`src/rtl/tff_pkg.sv`:
```
// Shared direction constants and operation decode for the toggle-cell counter.
// No state; no flow control.
package tff_pkg;

    localparam logic DIR_UP   = 1'b1;
    localparam logic DIR_DOWN = 1'b0;

    typedef enum logic [1:0] {
        CNT_HOLD,
        CNT_LOAD,
        CNT_STEP
    } cnt_op_e;

    // Reset is handled inside each cell, so only load vs. enable is decoded here.
    function automatic cnt_op_e cnt_decode(input logic load, input logic en);
        if (load) begin
            return CNT_LOAD;
        end
        if (en) begin
            return CNT_STEP;
        end
        return CNT_HOLD;
    endfunction

endpackage

```
`src/rtl/tff_cell.sv`:
```
// One-bit toggle cell with synchronous reset and parallel load; q and qb registered.
// Latency one clock; no backpressure.
module tff_cell (
    input  logic clk,
    input  logic rst,
    input  logic ld,
    input  logic ld_val,
    input  logic t,
    output logic q,
    output logic qb
);

    always_ff @(posedge clk) begin
        if (rst) begin
            q  <= 1'b0;
            qb <= 1'b1;
        end else if (ld) begin
            q  <= ld_val;
            qb <= ~ld_val;
        end else begin
            q  <= q ^ t;
            qb <= ~(q ^ t);
        end
    end

endmodule

```
`src/rtl/tff_sync_counter.sv`:
```
// WIDTH-bit up/down counter from a chain of toggle cells; tc carries into the next stage.
// Latency one clock for q/qb, tc combinational; no backpressure.
module tff_sync_counter
    import tff_pkg::*;
#(
    parameter int WIDTH = 4
) (
    input  logic             clk,
    input  logic             rst,
    input  logic             en,
    input  logic             up,
    input  logic             load,
    input  logic [WIDTH-1:0] d,
    output logic [WIDTH-1:0] q,
    output logic [WIDTH-1:0] qb,
    output logic             tc
);

    cnt_op_e          op;
    logic             ld;
    logic             step;
    logic [WIDTH-1:0] lo_ones;
    logic [WIDTH-1:0] lo_zeros;
    logic [WIDTH-1:0] t;

    // lo_ones[i] / lo_zeros[i]: every bit below i is 1 / 0.
    always_comb begin
        op          = cnt_decode(load, en);
        ld          = (op == CNT_LOAD);
        step        = (op == CNT_STEP);
        lo_ones     = '0;
        lo_zeros    = '0;
        lo_ones[0]  = 1'b1;
        lo_zeros[0] = 1'b1;
        for (int i = 1; i < WIDTH; i++) begin
            lo_ones[i]  = lo_ones[i-1] & q[i-1];
            lo_zeros[i] = lo_zeros[i-1] & ~q[i-1];
        end
        t  = step ? ((up == DIR_UP) ? lo_ones : lo_zeros) : '0;
        tc = step & ~rst & ((up == DIR_DOWN) ? ~(|q) : (&q));
    end

    for (genvar i = 0; i < WIDTH; i++) begin : g_cell
        tff_cell u_cell (
            .clk    (clk),
            .rst    (rst),
            .ld     (ld),
            .ld_val (d[i]),
            .t      (t[i]),
            .q      (q[i]),
            .qb     (qb[i])
        );
    end

endmodule

```
`config.mk`:
```
export PLATFORM = ihp-sg13g2
export DESIGN_NAME = tff_sync_counter
export DESIGN_NICKNAME = d
export VERILOG_FILES = /design/src/rtl/tff_pkg.sv /design/src/rtl/tff_cell.sv /design/src/rtl/tff_sync_counter.sv
export SDC_FILE = /design/constraint.sdc
export NUM_CORES = 1
export LEC_CHECK = 0
export BUFFER_PORTS_ARGS = -buffer_cell sg13g2_buf_2
export CORE_AREA = 20 20 83 86
export DETAILED_ROUTE_END_ITERATION = 10
export DIE_AREA = 0 0 103 106
export GPL_ROUTABILITY_DRIVEN = 0
export SYNTH_ARGS = -nofsm -noshare
export SYNTH_HDL_FRONTEND = slang
export SYNTH_SLANG_ARGS = --single-unit
```
`constraint.sdc`:
```
create_clock -name clk -period 0.95 [get_ports clk]
set_input_delay 0.19 -clock clk [delete_from_list [all_inputs] [get_ports clk]]
set_output_delay 0.19 -clock clk [all_outputs]
set_load 0.005 [all_outputs]
```
==> results of run 1 <==
-- cell usage after synthesis --
| master | n |
|---|---|
| nor3_1 | 2 |
| or3_1 | 3 |
| tiehi | 1 |
| mux2_2 | 1 |
| a21oi_1 | 2 |
| a21o_1 | 1 |
| nor2_1 | 4 |
| and4_1 | 2 |
| o21ai_1 | 3 |
| dfrbpq_1 | 8 |
| and3_1 | 1 |
| nand2b_1 | 1 |
| mux2_1 | 1 |
| xor2_1 | 3 |
| inv_1 | 4 |
| nor4_2 | 1 |
| buf_1 | 8 |
| nor2b_1 | 1 |
| nand3_1 | 3 |
-- routing by layer --
metal	wire [um]	global-route usage
Metal5	0	0
Metal4	27	0
Metal3	886	0.0425
Metal2	912	0.0584
-- cells by family after synthesis --
group,Yosys count,synth area share
AND/OR/NAND/NOR,18,0.239
buffers and inverters,12,0.0982
other,1,0.00893
XOR/XNOR,3,0.0536
AO/OA/AOI/OAI,6,0.0714
flip-flops,8,0.482
multiplexers,2,0.0469
-- power by group through the flow --
stage	clock network [uW]	logic, uW	registers [uW]
floorplan	0	60.3	488
global placement	0	105	489
detailed placement	0	108	490
CTS	144	114	485
finish	134	114	486
global route	156	126	487
-- critical path, cell delays in order (launching register included) --
cell and delay (ns):
dfrbpq_2 0.20, nor4_2 0.16, mux2_2 0.15, and4_1 0.13, buf_2 0.08
-- repair_timing --
action,4_1_cts,5_1_grt
setup endpoints to repair,3,5
hold endpoints to repair,0,0
resized for setup,4,1
pin swaps,5,7
setup buffers,3,2
-- state kept, by name (all words and copies together) (netlist names) --
name,count
g_cell.u_cell.q,4
g_cell.u_cell.qb,4
-- layout make-up --
cell class | count | area [um^2] | share of cell area
inverter | 4 | 21.8 | 0.0202
clock buffer | 3 | 27.2 | 0.0252
sequential | 8 | 397 | 0.368
timing repair buffer | 28 | 236 | 0.218
tie | 8 | 58.1 | 0.0538
multi-input combinational | 29 | 339 | 0.314
-- final timing paths --
| check | start | to |
|---|---|---|
| hold reg to reg | g_cell[3].u_cell.q | g_cell[3].u_cell.q |
| setup / recovery | g_cell[2].u_cell.q | tc |
| hold / removal | rst | g_cell[2].u_cell.q |
| setup reg to reg | g_cell[1].u_cell.q | g_cell[2].u_cell.qb |
-- metrics by stage --
step,util,TNS [ns]
final,0.286,-0.137
after global routing,0.286,-0.329
after CTS,0.286,-0.165
after detailed placement,0.272,-0.147
after global placement,0.272,-0.0576
after floorplan,-,0
==> metrics, run 1 <==
outcome=finished with violations; violated checks=setup timing; FF-to-FF setup slack=-0.02 ns; min Tclk post-route=1.07 ns; Filler Cell Count=268; Crit Path Class=flop to output port; ant diodes=0; std cell rows=16; Hold WS=0.185 ns; worst endpoint required time=0.76 ns; routed vias/inst=between 4 and 5; most common cell after layout, fill and taps aside=buf_2; Clk Latency, worst-skew pair=0.15 ns; final worst clock skew=between 0.005 and 0.006 ns; placed wire-length estimate=1480 um; input/output buffers=17; Die Span Y=roughly 110 um; total gr overflow=0; final worst slack=-0.117 ns; Relative slew margins=0.947; Synth area leader=dfrbpq_1; fin area=1080 um^2; max-fanout violation count=0; DRT iter0 DRCs=43; top cell type's share of synthesized area=0.482; ranking of synthesized cells by area=dfrbpq_1 (48%), buf_1 (7.1%), xor2_1 (5.4%); layout cell share with drive strength beyond 1=0.338; Post-DRT Antenna Nets=0; Die Wd=~100 um; R2R cell count=5; max cap viols=0; Syn Std Cell Area=813 um^2; initial antenna violation count=0; area grow syn2layout=32.8%; sequential area share after synthesis=0.482; Clock Sinks=8; Syn. warnings=1; CTS H-tree depth=1; number of unique standard cell types used by synthesis=19; first-pass GRT wire length=between 2000 and 3000 um; hold path depth=2; post-synthesis register bit count=8; # placed instances=75; Core ar.=around 3800 um^2; CP startpoint kind=flop; DR WL/cell=around 23 um; Syn Inst Count=50; HP Class=input pin to flop; via count=between 300 and 400; clock share of power=0.182; Avg Inst Size Synth=about 16 um^2; nets@finish=91; final setup fails=2; vias in the first global route=403; DP Area=~1000 um^2; Fin. Hold Viols=0; Least-Margin Pin Slew=0.134 ns; power per cell area=680 nW/um^2; # Taps=0; Non-Filler Instances=80; combinational power share=0.156; drt drc=0; commonest non-fill, non-tap cells in the layout=buf_2 (21), buf_1 (10), tiehi (8); Hold-fix buffers, CTS=0; WP data arrival=between 0.8 and 0.9 ns; CTS Root Cell=buf_2; switching share of power=0.185; part of the cycle the worst path needs=1.12; routed wire length=1830 um; die area=10,900 um^2; switching power total=roughly 140 uW; leakage=approximately 0.17 uW; Final Power=around 730 uW; Pint=598 uW; number of I/O pins=18; CP Max Fanout=3; max-slew violation count=0; fmax=0.937 GHz; GRT Total Usage=0.0247; clk slew on worst S/H paths=0.05 ns; Worst VDD drop=3.08 mV; DP Worst Slack=-0.0528 ns; CTS tree=built; RSZ-0062 raised after global routing=yes; TritonRoute pass-1 iters=4; Crit. End Element=output port; TritonCTS Buffers=3; power share of the sequential group=0.662; pin count of the biggest net entering global routing=8; Starting Density=0.215; CTS Buffer Depth=2
(Power assumes the default switching activity.)
==> inputs of run 2 (changes only) <==
--- a/config.mk
+++ b/config.mk
@@ -8,5 +8,5 @@
 export BUFFER_PORTS_ARGS = -buffer_cell sg13g2_buf_2
-export CORE_AREA = 20 20 83 86
+export CORE_AREA = 18 18 81 84
 export DETAILED_ROUTE_END_ITERATION = 10
-export DIE_AREA = 0 0 103 106
+export DIE_AREA = 0 0 99 102
 export GPL_ROUTABILITY_DRIVEN = 0
==> constraint.sdc (replaced) <==
create_clock -name clk -period 0.95 [get_ports clk]
set_input_delay 0.1425 -clock clk [delete_from_list [all_inputs] [get_ports clk]]
set_output_delay 0.1425 -clock clk [all_outputs]
set_load 0.005 [all_outputs]
==> metrics, run 2 (synthesized netlist as in run 1, its figures left out) <==
Metal3 wire length=768 um (was 886 um); total gr overflow=0 (unchanged); max-slew violation count=0 (unchanged); Sum Neg Setup Slack=-0.239 ns (was -0.137 ns); Fin. Hold Viols=0 (unchanged); min Tclk post-route=1.05 ns (was 1.07 ns); Crit Path Class=flop to output port (unchanged); Pint=613 uW (was 598 uW); HP Class=input pin to flop (unchanged); Core ar.=4010 um^2 (was 3770 um^2); Clk Latency, worst-skew pair=0.15 ns (about the same); routed wire length=1740 um (was 1830 um); first-pass GRT wire length=2870 um (was 2670 um); Starting Density=0.203 (was 0.215); power per cell area=675 nW/um^2 (was 680 nW/um^2); input/output buffers=17 (unchanged); CTS H-tree depth=1 (unchanged); Crit. End Element=output port (unchanged); ant diodes=0 (unchanged); routed vias/inst=4.84 (was 4.90); commonest non-fill, non-tap cells in the layout=buf_2 (20), tiehi (8), dfrbpq_1 (5), buf_1 (5) (was buf_2 (21), buf_1 (10), tiehi (8)); TritonRoute pass-1 iters=2 (was 4); CTS Root Cell=buf_2 (unchanged); final setup fails=3 (was 2); routed wl Metal4=6 um (was 27 um); DR WL/cell=22.5 um (was 22.8 um); clock share of power=0.180 (was 0.182); Die Span Y=102 um (was 106 um); area grow syn2layout=36.8% (was 32.8%); combinational power share=0.172 (was 0.156); std cell rows=17 (was 16); outcome=finished with violations (unchanged); CP Max Fanout=3 (unchanged); fmax=0.952 GHz (was 0.937 GHz); switching power total=138 uW (was 135 uW); Die Wd=99 um (was 103 um); die area=10,100 um^2 (was 10,900 um^2); wl on Metal2=961 um (was 912 um); Clock Sinks=8 (unchanged); via count=373 (was 392); initial antenna violation count=0 (unchanged); drt drc=0 (unchanged); GRT Total Usage=0.0270 (was 0.0247); nets@finish=88 (was 91); CTS tree=built (unchanged); layout cell share with drive strength beyond 1=0.390 (was 0.338); Hold-fix buffers, CTS=0 (unchanged); final worst slack=-0.101 ns (was -0.117 ns); power share of the sequential group=0.648 (was 0.662); violated checks=setup timing (unchanged); max cap viols=0 (unchanged); most common cell after layout, fill and taps aside=buf_2 (unchanged); WP data arrival=0.91 ns (was 0.88 ns); DRT iter0 DRCs=26 (was 43); Least-Margin Pin Slew=0.156 ns (was 0.134 ns); CP startpoint kind=flop (unchanged); final worst clock skew=0.00395 ns (was 0.00513 ns); Worst VDD drop=2.31 mV (was 3.08 mV); worst endpoint required time=0.81 ns (was 0.76 ns); RSZ-0062 raised after global routing=yes (unchanged); Post-DRT Antenna Nets=0 (unchanged); leakage=0.185 uW (was 0.171 uW); vias in the first global route=439 (was 403); number of I/O pins=18 (unchanged); switching share of power=0.184 (was 0.185); part of the cycle the worst path needs=1.11 (was 1.12); placed wire-length estimate=1390 um (was 1480 um); Relative slew margins=0.938 (was 0.947); fin area=1110 um^2 (was 1080 um^2); DP Area=982 um^2 (was 1030 um^2); TritonCTS Buffers=3 (unchanged); clk slew on worst S/H paths=0.05 ns (about the same); biggest regs=g_cell.u_cell.q: 4 flops, g_cell.u_cell.qb: 4 flops (unchanged); max-fanout violation count=0 (unchanged); pin count of the biggest net entering global routing=8 (unchanged); # Taps=0 (unchanged); CTS Buffer Depth=2 (unchanged)
==> run 2: changes by cell type in the layout (fill, tap and decap cells not counted) <==
cell and change:
buf_1 -5, nor3_1 -1, nor3_2 +1, buf_8 +3, buf_2 -1
==> run 2: final cells by class <==
cell class | instances | area, um^2
timing repair buffer | 25 | 261
clock buffer | 3 | 27.2
multi-input combinational | 29 | 347
sequential | 8 | 397
inverter | 4 | 21.8
tie | 8 | 58.1
fill | 282 | 2900
==> run 2: path summary, 6_finish.rpt <==
| check | start | endpoint | slack (ns) | cells after the start |
|---|---|---|---|---|
| worst min register to register | g_cell[3].u_cell.q | g_cell[3].u_cell.q | 0.44 | 2 |
| worst max register to register | g_cell[0].u_cell.q | g_cell[2].u_cell.qb | -0.09 | 6 |
| worst max-delay path | g_cell[2].u_cell.q | tc | -0.10 | 4 |
| worst min-delay path | rst | g_cell[2].u_cell.q | 0.14 | 2 |
==> run 2: power groups by stage <==
stage	Sequential (uW)	Combinational (uW)	Clock, uW
floorplan	488	60.3	0
global placement	491	97.9	0
detailed placement	491	99.5	0
CTS	486	116	144
global route	489	144	155
finish	487	129	135
==> run 2: worst max-delay path, stage by stage (launching register included) <==
cell and delay (ns):
dfrbpq_2 0.20, nor4_2 0.18, mux2_2 0.16, and4_1 0.14, buf_2 0.08
==> run 2: timing repair <==
item	CTS	global route
setup buffers	4	2
pin swaps	4	2
setup endpoints to repair	1	5
gates resized for setup	7	4
==> run 2: metal layers <==
| layer | vias up | GRT usage | part of all wire |
|---|---|---|---|
| Metal4 | 0 | 0 | 0.0035 |
| Metal5 | - | 0 | 0 |
| Metal2 | 156 | 0.0668 | 0.55 |
| Metal1 | 215 | - | - |
| Metal3 | 2 | 0.0435 | 0.44 |
==> run 2: per-stage QoR <==
step | hold WS [ns] | total power [uW] | utilization | cells | setup WS (ns)
after detailed placement | 0.308 | 591 | 0.245 | 69 | -0.00980
after global placement | 0.301 | 588 | 0.245 | 69 | 0.00613
after CTS | 0.137 | 747 | 0.267 | 76 | -0.114
after global routing | 0.138 | 788 | 0.277 | 77 | -0.169
after floorplan | 0.201 | 549 | - | 57 | 0.0648
final | 0.139 | 751 | 0.277 | 77 | -0.101
==> inputs of run 3 (changes only) <==
RECOVER_POWER = 25   (was unset)
==> metrics, run 3 (synthesized netlist as in run 1, its figures left out) <==
outcome=finished with violations (unchanged); violated checks=setup timing (unchanged); combinational power share=0.170 (was 0.172); Pint=611 uW (was 613 uW); Hold-fix buffers, CTS=0 (unchanged); power share of the sequential group=0.649 (was 0.648); routed vias/inst=4.84 (unchanged); input/output buffers=17 (unchanged); final worst slack=-0.101 ns (unchanged); Relative slew margins=0.938 (unchanged); Hold WS=0.139 ns (unchanged); HP Class=input pin to flop (unchanged); Core ar.=4010 um^2 (unchanged); via count=373 (unchanged); power per cell area=676 nW/um^2 (was 675 nW/um^2); Worst VDD drop=2.31 mV (unchanged); Clk Latency, worst-skew pair=0.15 ns (about the same); max-slew violation count=0 (unchanged); min Tclk post-route=1.05 ns (unchanged); Fin. Hold Viols=0 (unchanged); CTS H-tree depth=1 (unchanged); max-fanout violation count=0 (unchanged); drt drc=0 (unchanged); TritonCTS Buffers=3 (unchanged); part of the cycle the worst path needs=1.11 (unchanged); clk slew on worst S/H paths=0.05 ns (about the same); std cell rows=17 (unchanged); register area=397 um^2 (unchanged); post-layout util=0.276 (was 0.277); routed wire length=1730 um (was 1740 um); max cap viols=0 (unchanged); Least-Margin Pin Slew=0.156 ns (unchanged); vias in the first global route=439 (unchanged); switching power total=138 uW (about the same); Non-Filler Instances=77 (unchanged); final setup fails=3 (unchanged); final worst clock skew=0.00395 ns (unchanged); RSZ-0062 raised after global routing=yes (unchanged); Post-DRT Antenna Nets=0 (unchanged); # Taps=0 (unchanged); pin count of the biggest net entering global routing=8 (unchanged); multi-input gate area in the final layout=347 um^2 (unchanged); DP Worst Slack=-0.00980 ns (unchanged); ant diodes=0 (unchanged); WP data arrival=0.91 ns (about the same); number of I/O pins=18 (unchanged); CP startpoint kind=flop (unchanged); Starting Density=0.203 (unchanged); Crit Path Class=flop to output port (unchanged); CTS Root Cell=buf_2 (unchanged); DRT iter0 DRCs=26 (unchanged); GRT Total Usage=0.0270 (unchanged); clock share of power=0.180 (about the same); worst endpoint required time=0.81 ns (about the same); most common cell after layout, fill and taps aside=buf_2 (unchanged); leakage=0.185 uW (about the same); Clock Sinks=8 (unchanged); DR WL/cell=22.5 um (about the same); Filler Cell Count=283 (was 282); biggest regs=g_cell.u_cell.q: 4 flops, g_cell.u_cell.qb: 4 flops (unchanged); switching share of power=0.184 (about the same); CTS Buffer Depth=2 (unchanged); initial antenna violation count=0 (unchanged); layout cell share with drive strength beyond 1=0.364 (was 0.390); CP Max Fanout=3 (unchanged); area grow syn2layout=36.4% (was 36.8%); nets@finish=88 (unchanged); CTS tree=built (unchanged); commonest non-fill, non-tap cells in the layout=buf_2 (18), tiehi (8), buf_1 (7) (was buf_2 (20), tiehi (8), dfrbpq_1 (5), buf_1 (5)); placed wire-length estimate=1390 um (unchanged); total gr overflow=0 (unchanged); TritonRoute pass-1 iters=2 (unchanged); Crit. End Element=output port (unchanged); # placed instances=69 (unchanged); Die Wd=99 um (unchanged); Die Span Y=102 um (unchanged); die area=10,100 um^2 (unchanged); fmax=0.952 GHz (unchanged); first-pass GRT wire length=2870 um (unchanged)
==> run 3: cell count changes in the layout (fill, tap and decap cells not counted) <==
| cell | before | now |
|---|---|---|
| buf_1 | 5 | 7 |
| buf_2 | 20 | 18 |
==> run 3: critical path, stage by stage (launching register included) <==
cell and delay (ns):
dfrbpq_2 0.20, nor4_2 0.18, mux2_2 0.16, and4_1 0.14, buf_2 0.08
==> run 3: power by group through the flow <==
stage | Sequential [uW] | Clock (uW) | Combinational (uW)
detailed placement | 491 | 0 | 99.5
CTS | 486 | 144 | 116
global placement | 491 | 0 | 97.9
global route | 489 | 155 | 143
finish | 487 | 135 | 128
floorplan | 488 | 0 | 60.3
==> run 3: worst paths after layout <==
kind                           start                  end  slack (ns)  cells after the start
hold / removal                   rst   g_cell[2].u_cell.q        0.14                      2
setup reg to reg  g_cell[0].u_cell.q  g_cell[2].u_cell.qb       -0.09                      6
setup / recovery  g_cell[2].u_cell.q                   tc       -0.10                      4
hold reg to reg   g_cell[3].u_cell.q   g_cell[3].u_cell.q        0.44                      2
==> run 3: metal layers <==
metal   vias to the layer above  global-route usage  routed length [um]
Metal5                        -                   0                   0
Metal3                        2              0.0435                 768
Metal1                      215                   -                   -
Metal2                      156              0.0668                 959
Metal4                        0                   0                   6
==> run 3: stage by stage <==
step	TNS, ns	cell area [um^2]	power, uW
2_1_floorplan	0	864	549
6_report	-0.239	1110	750
3_5_place_dp	-0.00980	982	591
3_3_place_gp	0	982	588
4_1_cts	-0.122	1070	747
5_1_grt	-0.410	1110	786
==> run 3: final cells by class <==
class                           count  share of cell area
Sequential cell                     8               0.358
Timing Repair Buffer               25               0.232
Clock buffer                        3              0.0245
Tie cell                            8              0.0524
Multi-Input combinational cell     29               0.313
Inverter                            4              0.0196
==> run 3: repair_timing <==
| item | 4_1_cts | 5_1_grt |
|---|---|---|
| setup buffers | 4 | 2 |
| pin swaps | 4 | 2 |
| setup endpoints to repair | 1 | 5 |
| gates resized for setup | 7 | 4 |
| cloned | 0 | 0 |
